### src/rtl/y86_pkg.sv
// Shared Y86-64 definitions: icode values, maximum instruction length, fetch FSM states.
package y86_pkg;

    localparam int INSTR_BYTES = 10;

    localparam logic [3:0] IHALT   = 4'h0;
    localparam logic [3:0] INOP    = 4'h1;
    localparam logic [3:0] IRRMOVQ = 4'h2;
    localparam logic [3:0] IIRMOVQ = 4'h3;
    localparam logic [3:0] IRMMOVQ = 4'h4;
    localparam logic [3:0] IMRMOVQ = 4'h5;
    localparam logic [3:0] IOPQ    = 4'h6;
    localparam logic [3:0] IJXX    = 4'h7;
    localparam logic [3:0] ICALL   = 4'h8;
    localparam logic [3:0] IRET    = 4'h9;
    localparam logic [3:0] IPUSHQ  = 4'hA;
    localparam logic [3:0] IPOPQ   = 4'hB;
    localparam logic [3:0] IIADDQ  = 4'hC;

    typedef enum logic [1:0] {
        ST_IDLE = 2'd0,
        ST_LOAD = 2'd1,
        ST_DONE = 2'd2
    } fetch_state_e;

endpackage

### src/rtl/instr_len_decode.sv
// Combinational Y86-64 instruction length from icode; unknown icodes are treated as one byte.
module instr_len_decode
    import y86_pkg::*;
(
    input  logic [3:0] icode,
    output logic [3:0] len
);

    always_comb begin
        len = 4'd1;
        case (icode)
            IRRMOVQ, IOPQ, IPUSHQ, IPOPQ:      len = 4'd2;
            IJXX, ICALL:                       len = 4'd9;
            IIRMOVQ, IRMMOVQ, IMRMOVQ, IIADDQ: len = 4'd10;
            default:                           len = 4'd1;
        endcase
    end

endmodule

### src/rtl/ifetch_byte_loader.sv
// Byte-serial loader of the 10-byte instruction window at pc into ibytes.
// Define SHORT_FETCH_EN to stop loading once the decoded instruction length is reached.
module ifetch_byte_loader
    import y86_pkg::*;
#(
    parameter logic [63:0] MEM_BYTES = 64'd8192
) (
    input  logic        clk,
    input  logic        rst,
    input  logic        start,
    input  logic [63:0] pc,
    output logic        busy,
    output logic        done,
    output logic [79:0] ibytes,
    output logic        imem_error,
    output logic        mem_req,
    output logic [63:0] mem_addr,
    input  logic        mem_ready,
    input  logic [7:0]  mem_rdata
);

    localparam logic [3:0] FULL_LEN = 4'(INSTR_BYTES);

    fetch_state_e state_q, state_d;
    logic [63:0]  pc_q, pc_d;
    logic [3:0]   k_q, k_d;
    logic [3:0]   len_q, len_d;
    logic [79:0]  ibytes_q, ibytes_d;
    logic         err_q, err_d;
    logic         done_q, done_d;
    logic         busy_q, busy_d;
    logic         req_q, req_d;
    logic [63:0]  addr_q, addr_d;
    logic [3:0]   dec_len;
    logic [3:0]   limit;
    logic [3:0]   k_next;
    logic [63:0]  a_next;
    logic         a_next_ok;

`ifdef SHORT_FETCH_EN
    instr_len_decode u_len (
        .icode (mem_rdata[7:4]),
        .len   (dec_len)
    );
`else
    assign dec_len = FULL_LEN;
`endif

    // Length is known from byte 0 as it arrives; later slots use the stored value.
    assign limit     = (k_q == 4'd0) ? dec_len : len_q;
    assign k_next    = k_q + 4'd1;
    assign a_next    = pc_q + {60'd0, k_next};
    assign a_next_ok = (a_next >= pc_q) && (a_next < MEM_BYTES);

    always_comb begin
        state_d  = state_q;
        pc_d     = pc_q;
        k_d      = k_q;
        len_d    = len_q;
        ibytes_d = ibytes_q;
        err_d    = err_q;
        done_d   = 1'b0;
        busy_d   = busy_q;
        req_d    = req_q;
        addr_d   = addr_q;
        case (state_q)
            ST_IDLE: begin
                if (start) begin
                    pc_d     = pc;
                    k_d      = 4'd0;
                    len_d    = FULL_LEN;
                    ibytes_d = '0;
                    if (pc >= MEM_BYTES) begin
                        err_d   = 1'b1;
                        done_d  = 1'b1;
                        busy_d  = 1'b0;
                        req_d   = 1'b0;
                        state_d = ST_DONE;
                    end else begin
                        err_d   = 1'b0;
                        busy_d  = 1'b1;
                        req_d   = 1'b1;
                        addr_d  = pc;
                        state_d = ST_LOAD;
                    end
                end
            end
            ST_LOAD: begin
                // Skipped slots (no request) complete in one cycle and stay zero.
                if (!req_q || mem_ready) begin
                    if (req_q) begin
                        for (int i = 0; i < INSTR_BYTES; i++) begin
                            if (k_q == 4'(i)) ibytes_d[8*i +: 8] = mem_rdata;
                        end
                    end
                    if (k_q == 4'd0) len_d = dec_len;
                    if (k_next >= limit) begin
                        done_d  = 1'b1;
                        busy_d  = 1'b0;
                        req_d   = 1'b0;
                        state_d = ST_DONE;
                    end else begin
                        k_d   = k_next;
                        req_d = a_next_ok;
                        if (a_next_ok) addr_d = a_next;
                    end
                end
            end
            ST_DONE: begin
                busy_d  = 1'b0;
                state_d = ST_IDLE;
            end
            default: begin
                busy_d  = 1'b0;
                req_d   = 1'b0;
                state_d = ST_IDLE;
            end
        endcase
    end

    always_ff @(posedge clk) begin
        if (rst) begin
            state_q  <= ST_IDLE;
            pc_q     <= '0;
            k_q      <= '0;
            len_q    <= FULL_LEN;
            ibytes_q <= '0;
            err_q    <= 1'b0;
            done_q   <= 1'b0;
            busy_q   <= 1'b0;
            req_q    <= 1'b0;
            addr_q   <= '0;
        end else begin
            state_q  <= state_d;
            pc_q     <= pc_d;
            k_q      <= k_d;
            len_q    <= len_d;
            ibytes_q <= ibytes_d;
            err_q    <= err_d;
            done_q   <= done_d;
            busy_q   <= busy_d;
            req_q    <= req_d;
            addr_q   <= addr_d;
        end
    end

    assign busy       = busy_q;
    assign done       = done_q;
    assign ibytes     = ibytes_q;
    assign imem_error = err_q;
    assign mem_req    = req_q;
    assign mem_addr   = addr_q;

endmodule

### config.mk
export PLATFORM = ihp-sg13g2
export DESIGN_NAME = ifetch_byte_loader
export DESIGN_NICKNAME = d
export VERILOG_FILES = /design/src/rtl/y86_pkg.sv /design/src/rtl/instr_len_decode.sv /design/src/rtl/ifetch_byte_loader.sv
export SDC_FILE = /design/constraint.sdc
export NUM_CORES = 1
export LEC_CHECK = 0
export ABC_CLOCK_PERIOD_IN_PS = 2800
export BUFFER_PORTS_ARGS = -buffer_cell sg13g2_buf_2
export CAP_MARGIN = 5
export CORE_ASPECT_RATIO = 0.75
export CORE_MARGIN = 30
export CORE_UTILIZATION = 45
export CTS_CLUSTER_DIAMETER = 120
export DETAILED_ROUTE_END_ITERATION = 8
export PLACE_DENSITY_LB_ADDON = 0.1
export SLEW_MARGIN = 20
export SYNTH_ARGS = -nofsm -noshare
export SYNTH_HDL_FRONTEND = slang
export SYNTH_SLANG_ARGS = --single-unit
### constraint.sdc
create_clock -name clk -period 2.8 [get_ports clk]
set_input_delay 0.7 -clock clk [delete_from_list [all_inputs] [get_ports clk]]
set_output_delay 0.7 -clock clk [all_outputs]
set_load 0.01 [all_outputs]
==> flow_summary.yaml, run 1 <==
outcome:
  status: "finished, final reports clean"
timing:
  maxSlewHeadroom_pct: 80.03
  period_share_pct: 92.75
  rsz0062_at_grt: "no"
  timing_worst_slew_pin_value_ps: 500.8
  fanout_violations: 0
  finalHoldViolCount: 0
  setup_viol: 0
  max_freq_ghz: 0.3850
  fin_crit_ps: 2597
  slew_viol_final: 0
  skew_ps: 15.46
  finalSetupTns_ps: 0
synthesis:
  synth.top_cell.area_share_pct: 52.28
  ys.warnings.count: 1
  synthTopCellsByCount: "nand2_1 (254), dfrbpq_1 (221), a21oi_1 (183)"
  ys_ff_latch: 221
  netlist_area_um2: 20710
  yosysUniqueCellTypes: 34
  yosys.area_share.simple_pct: 23.89
  synth_comb_area_leader: "simple AND/OR/NAND/NOR gates"
  synth-main-ff-cell: "dfrbpq_1"
  seq_area_frac_synth_pct: 52.28
  synth_xor_area_share_pct: 2.173
  synth_compound_area_share_pct: 14.45
  syn_avg_cell_area_um2: 16.10
  yosys.area.top_type: "dfrbpq_1"
  synth_most_common_cell: "nand2_1"
  muxShareOfSynthArea_pct: 1.314
  synthCells: 1286
  ys_top_cells_by_area: "dfrbpq_1 (52%), nand2_1 (8.9%), a21oi_1 (8.0%), o21ai_1 (5.0%), and2_1 (3.1%)"
power:
  ir_drop_v: 0.005370
  p_switching_mw: 1.154
  fin_total_pwr_mw: 7.210
  comb_power_share_pct: 4.6
  swShare_pct: 16.00
  leakagePower_nw: 1358
  power_frac_clock_pct: 34.7
  power_density_nw_per_um2: 277.9
  p_seq_share_pct: 60.7
  p_int_mw: 6.055
final_layout:
  seq_area_um2: 10830
  drive_above_1_share_pct: 16.40
  antenna_cells: 0
  syn_to_final_growth_pct: 25.30
  multiInputGateArea_um2: 8689
  nets: 1888
  fillers: 2605
die:
  fp.dieW_um: 307.7
  dieArea_um2: 75630
  start_util_pct: 45.23
  ioPinCount: 224
  die_y_um: 245.8
  tap_cells: 0
  rows: 49
  core_area_um2: 45790
critical_path:
  crit_fanout: 7
  worstSetupStartpointType: "flop"
  crit_type: "reg2reg"
  cp-end-kind: "flop"
  critical_path_required_ps: 2970
  arrival_ps: 2760
routing:
  viasPerCell: 5.719
  wl_metal4_mm: 1.290
  drt_first_iter_violations: 444
  postRouteAntennaNets: 0
  vias: 10360
  wl_metal2_mm: 26.79
  post_drt_wl_per_cell_um: 27.65
  wl_metal3_mm: 21.96
  drtPass1Iterations: 4
  top_layer_used: "Metal5"
  drc: 0
  drt-total-wl_mm: 50.08
clock_tree:
  ctsHoldBuffers: 0
  clk_pin_slew_worst_paths_ps: 30
  htree_levels: 2
  cts_tree: "built"
  numClockSinks: 221
  clk_path_buf_depth: 3
  cts-root-buf: "buf_8"
  clkLatencyLatePin_ps: 310
  cts_buffers: 33
global_route:
  gr-usage-all-layers_pct: 8.442
  antenna_found_initial: 0
  grt.overflow.total: 0
  grt_max_degree: 9
  grt_pass1_wl_mm: 74.99
  grt_pass1_vias: 10620
run:
  cap_viol_max_count: 0
place:
  place_congestion: 0.5331
  portBuffers: 223
  dpl.hpwl_mm: 40.78
min_path:
  hold_class: "reg2reg"
metrics by stage:
stage | hold WS [ps] | std cells | cell area [um^2] | utilization, % | setup WS (ps)
2_1_floorplan | 262.6 | 1506 | 22300 | - | 290.4
4_1_cts | 271.9 | 1809 | 25890 | 56.54 | 107.1
3_3_place_gp | 264.0 | 1775 | 24480 | 53.46 | -120.0
3_5_place_dp | 263.5 | 1775 | 24480 | 53.46 | -194.0
6_report | 267.8 | 1811 | 25950 | 56.67 | 202.9
5_1_grt | 277.9 | 1811 | 25950 | 56.67 | 29.95
layer usage:
layer / vias up / global-route usage, %
Metal5: - / 0
Metal4: 7 / 0.2011
Metal3: 224 / 13.62
Metal2: 4703 / 20.62
Metal1: 5423 / -
placed cells by master, fill, tap and decap left out:
master    synthesis  routed
nand2_1         254     254
buf_2            14     235
dfrbpq_1        221     221
tiehi             1     221
a21oi_1         183     182
buf_1            88     137
o21ai_1         113     113
and2_1           71      71
nor2_1           47      47
nand3_1          37      37
nand4_1          29      29
buf_16            5      28
nor4_1           28      26
xnor2_1          19      19
inv_1            18      18
nor2b_1          15      15
mux2_1           15      15
nor3_1           15      15
nand2b_1         15      15
and3_1           12      12
and4_1           12      12
xor2_1           12      12
or2_1            10      10
buf_4             2      10
a221oi_1          9       9
a22oi_1           8       8
buf_8             4       8
nor4_2            4       6
a21o_1            7       6
nor3_2            5       5
or4_1             4       4
nand3b_1          3       3
or3_1             3       3
nor2_2            3       3
a21oi_2           0       1
a21o_2            0       1
flip-flops by register name (all words and copies together), names as in the netlist:
signal / flops
busy: 1
done: 1
ibytes: 80
pc_q: 64
mem_req: 1
k_q: 4
mem_addr: 64
imem_error: 1
len_q: 4
state_q: 1
worst max-delay path, cell delays in order (launching register included):
cell	delay, ps
dfrbpq_1	260
and3_1	230
nand4_1	170
nor4_1	280
and4_1	260
mux2_1	200
nor4_1	180
nand4_1	150
buf_4	120
nor4_2	180
buf_2	160
buf_2	110
o21ai_1	60
a21oi_1	90
cells by family (layout without fill, tap and decap cells):
family                    count (synthesis)  in the layout
AOI/OAI and AO/OA                       320            320
xor gates and xnor gates                 31             31
buffers and inverters                   131            436
DFF                                     221            221
muxes                                    15             15
other                                     1            221
and+or+nand+nor                         567            567
power by group through the flow:
stage / Sequential, mW / Combinational, mW / Clock [mW]
6_report: 4.38 / 0.334 / 2.50
5_1_grt: 4.38 / 0.375 / 2.64
4_1_cts: 4.38 / 0.325 / 2.53
3_5_place_dp: 4.41 / 0.323 / 0
3_3_place_gp: 4.41 / 0.321 / 0
2_1_floorplan: 4.39 / 0.230 / 0
worst paths after layout:
path,start,to,slack [ps],cells after the start
min,mem_addr[20],mem_addr[20],270,1
max,pc_q[29],mem_addr[1],200,13
max reg2reg,pc_q[29],mem_addr[1],200,13
min reg2reg,mem_addr[20],mem_addr[20],270,1
cell type report:
class,count,share of cell area [%]
flip-flops and latches,221,41.72
clock buffers,34,5.440
inverters,18,0.3776
multi-input cells,933,33.49
repair buffers,384,12.79
tie cells,221,6.181
timing repair:
action / CTS / global route
resized for setup: 0 / 4
setup buffers: 0 / 2
hold endpoints to repair: 0 / 0
endpoints found under the setup margin: 0 / 55
Power figures use the tool's default switching activity.
==> inputs of run 2 (changes only) <==
--- a/config.mk
+++ b/config.mk
@@ -10,7 +10,7 @@
 export CAP_MARGIN = 5
 export CORE_ASPECT_RATIO = 0.75
 export CORE_MARGIN = 30
-export CORE_UTILIZATION = 45
+export CORE_UTILIZATION = 30
 export CTS_CLUSTER_DIAMETER = 120
 export DETAILED_ROUTE_END_ITERATION = 8
 export PLACE_DENSITY_LB_ADDON = 0.1
==> run 2 against run 1 <==
Combinational power up 4%. Sequential cell count unchanged. Highest routed layer unchanged. Setup slack worse by 27 ps. Count of clock-buffer cells in the layout fell by 1. First-iteration DRC count decreased by 2.9%.
==> flow_summary.yaml, run 2 (same netlist as run 1, synthesis figures left out) <==
power:
  p_int_mw: 6.175
  power_density_nw_per_um2: 282.9
  ir_drop_v: 0.007035
  p_seq_share_pct: 59.0
  power_frac_clock_pct: 36.3
  fin_total_pwr_mw: 7.409
  p_switching_mw: 1.231
  leakagePower_nw: 2758
  comb_power_share_pct: 4.7
  swShare_pct: 16.62
routing:
  postRouteAntennaNets: 0
  drc: 0
  vias: 10270
  wl_metal4_um: 657
  viasPerCell: 5.607
  wl_metal2_mm: 32.59
  drt_first_iter_violations: 431
  wl_metal3_mm: 22.44
  drtPass1Iterations: 5
  post_drt_wl_per_cell_um: 30.42
  drt-total-wl_mm: 55.70
die:
  rows: 60
  die_y_um: 287.5
  core_area_um2: 68690
  tap_cells: 0
  ioPinCount: 224
  dieArea_um2: 104500
  fp.dieW_um: 363.4
  start_util_pct: 30.15
global_route:
  grt_pass1_vias: 10800
  gr-usage-all-layers_pct: 6.774
  grt.overflow.total: 0
  antenna_found_initial: 0
  grt_max_degree: 9
  grt_pass1_wl_mm: 81.06
place:
  dp.cells: 1788
  place_congestion: 0.5071
  portBuffers: 223
  dpl.hpwl_mm: 45.13
timing:
  max_freq_ghz: 0.3810
  timing_worst_slew_pin_value_ps: 529.3
  maxSlewHeadroom_pct: 78.89
  finalHoldViolCount: 0
  skew_ps: 11.10
  fanout_violations: 0
  fin_crit_ps: 2624
  setup_viol: 0
  rsz0062_at_grt: "no"
  slew_viol_final: 0
  period_share_pct: 93.73
final_layout:
  antenna_cells: 0
  final_util_pct: 38.13
  layout_common_cells: "nand2_1 (254), buf_2 (233), dfrbpq_1 (221), tiehi (221), a21oi_1 (183)"
  largest_reg_flops: 80
  nets: 1907
  fillers: 4465
  drive_above_1_share_pct: 16.06
  syn_to_final_growth_pct: 26.50
  stdcell_count: 1831
  final_common_cell: "nand2_1"
critical_path:
  critical_path.endpoint: "mem_addr[12]"
  crit_fanout: 8
  cp-end-kind: "flop"
  r2r_slack_ps: 240
  timing.rr.end: "mem_addr[12]"
  rr_worst_depth: 16
  regToRegStartpoint: "k_q[0]"
  worstSetupStartpointType: "input pin"
  crit_type: "in2reg"
  arrival_ps: 2750
  critical_path_required_ps: 2930
  critPathLaunch: "pc[41]"
outcome:
  status: "finished, final reports clean"
clock_tree:
  cts-root-buf: "buf_16"
  htree_levels: 2
  clk_path_buf_depth: 3
  numClockSinks: 221
  cts_tree: "built"
  cts_buffers: 33
  clk_pin_slew_worst_paths_ps: 20
  ctsHoldBuffers: 0
  clkLatencyLatePin_ps: 260
min_path:
  holdPathStages: 1
  hold_class: "reg2reg"
run:
  cap_viol_max_count: 0
## run 2: changes by cell type in the layout (fill, tap and decap cells not counted), sizes merged
cell | previous run | this run
buf | 418 | 436
inv | 18 | 20
## run 2: per-layer routing
| metal | global-route usage (%) | up-vias | share of wire (%) |
|---|---|---|---|
| Metal2 | 17.88 | 4689 | 59 |
| Metal4 | 0.02458 | 4 | 1.2 |
| Metal1 | - | 5457 | - |
| Metal5 | 0 | - | 0.018 |
| Metal3 | 10.06 | 117 | 40 |
## run 2: power by group through the flow
stage          clock network, mW  logic, mW  registers (mW)
2_1_floorplan                  0      0.230            4.39
3_3_place_gp                   0      0.344            4.41
3_5_place_dp                   0      0.344            4.41
4_1_cts                     2.74      0.345            4.37
5_1_grt                     2.85      0.395            4.38
6_report                    2.69      0.348            4.37
## run 2: area by class of cell
class	count	area, um^2	share of cell area, %
tie cells	221	1604	6.123
clock inverters	2	12.70	0.04849
repair buffers	403	3485	13.31
multi-input cells	933	8671	33.10
clock buffers	33	1497	5.714
flip-flops and latches	221	10830	41.33
inverters	18	97.98	0.3740
## run 2: what timing repair did
item	in CTS	in global routing
setup buffers	0	8
setup endpoints to repair	0	49
resized for setup	0	1
## run 2: per-stage QoR
step           TNS (ps)  hold WS, ps  setup WS [ps]  cell area (um^2)
6_report              0        267.5          175.6             26190
5_1_grt               0        277.4          7.148             26190
4_1_cts               0        272.5          87.98             26120
3_5_place_dp      -8177        264.4         -197.1             24610
3_3_place_gp      -5052        263.7         -143.3             24610
2_1_floorplan         0        262.6          290.4             22300
## run 2: worst min path at each step
stage                 start            to
5_1_grt        mem_addr[43]  mem_addr[43]
6_report       mem_addr[42]  mem_addr[42]
3_3_place_gp   mem_addr[16]  mem_addr[16]
3_5_place_dp   mem_addr[26]  mem_addr[26]
2_1_floorplan      len_q[0]      len_q[0]
4_1_cts        mem_addr[39]  mem_addr[39]
## run 2: worst max-delay path, cell delays in order
cell	delay, ps
buf_2	60
nor4_1	200
buf_1	140
nand4_1	150
nor4_2	190
nand2_1	100
a221oi_1	200
and4_1	190
nand4_1	120
buf_2	120
buf_1	70
or4_1	150
buf_4	100
buf_2	120
nand3_1	60
a21oi_1	60
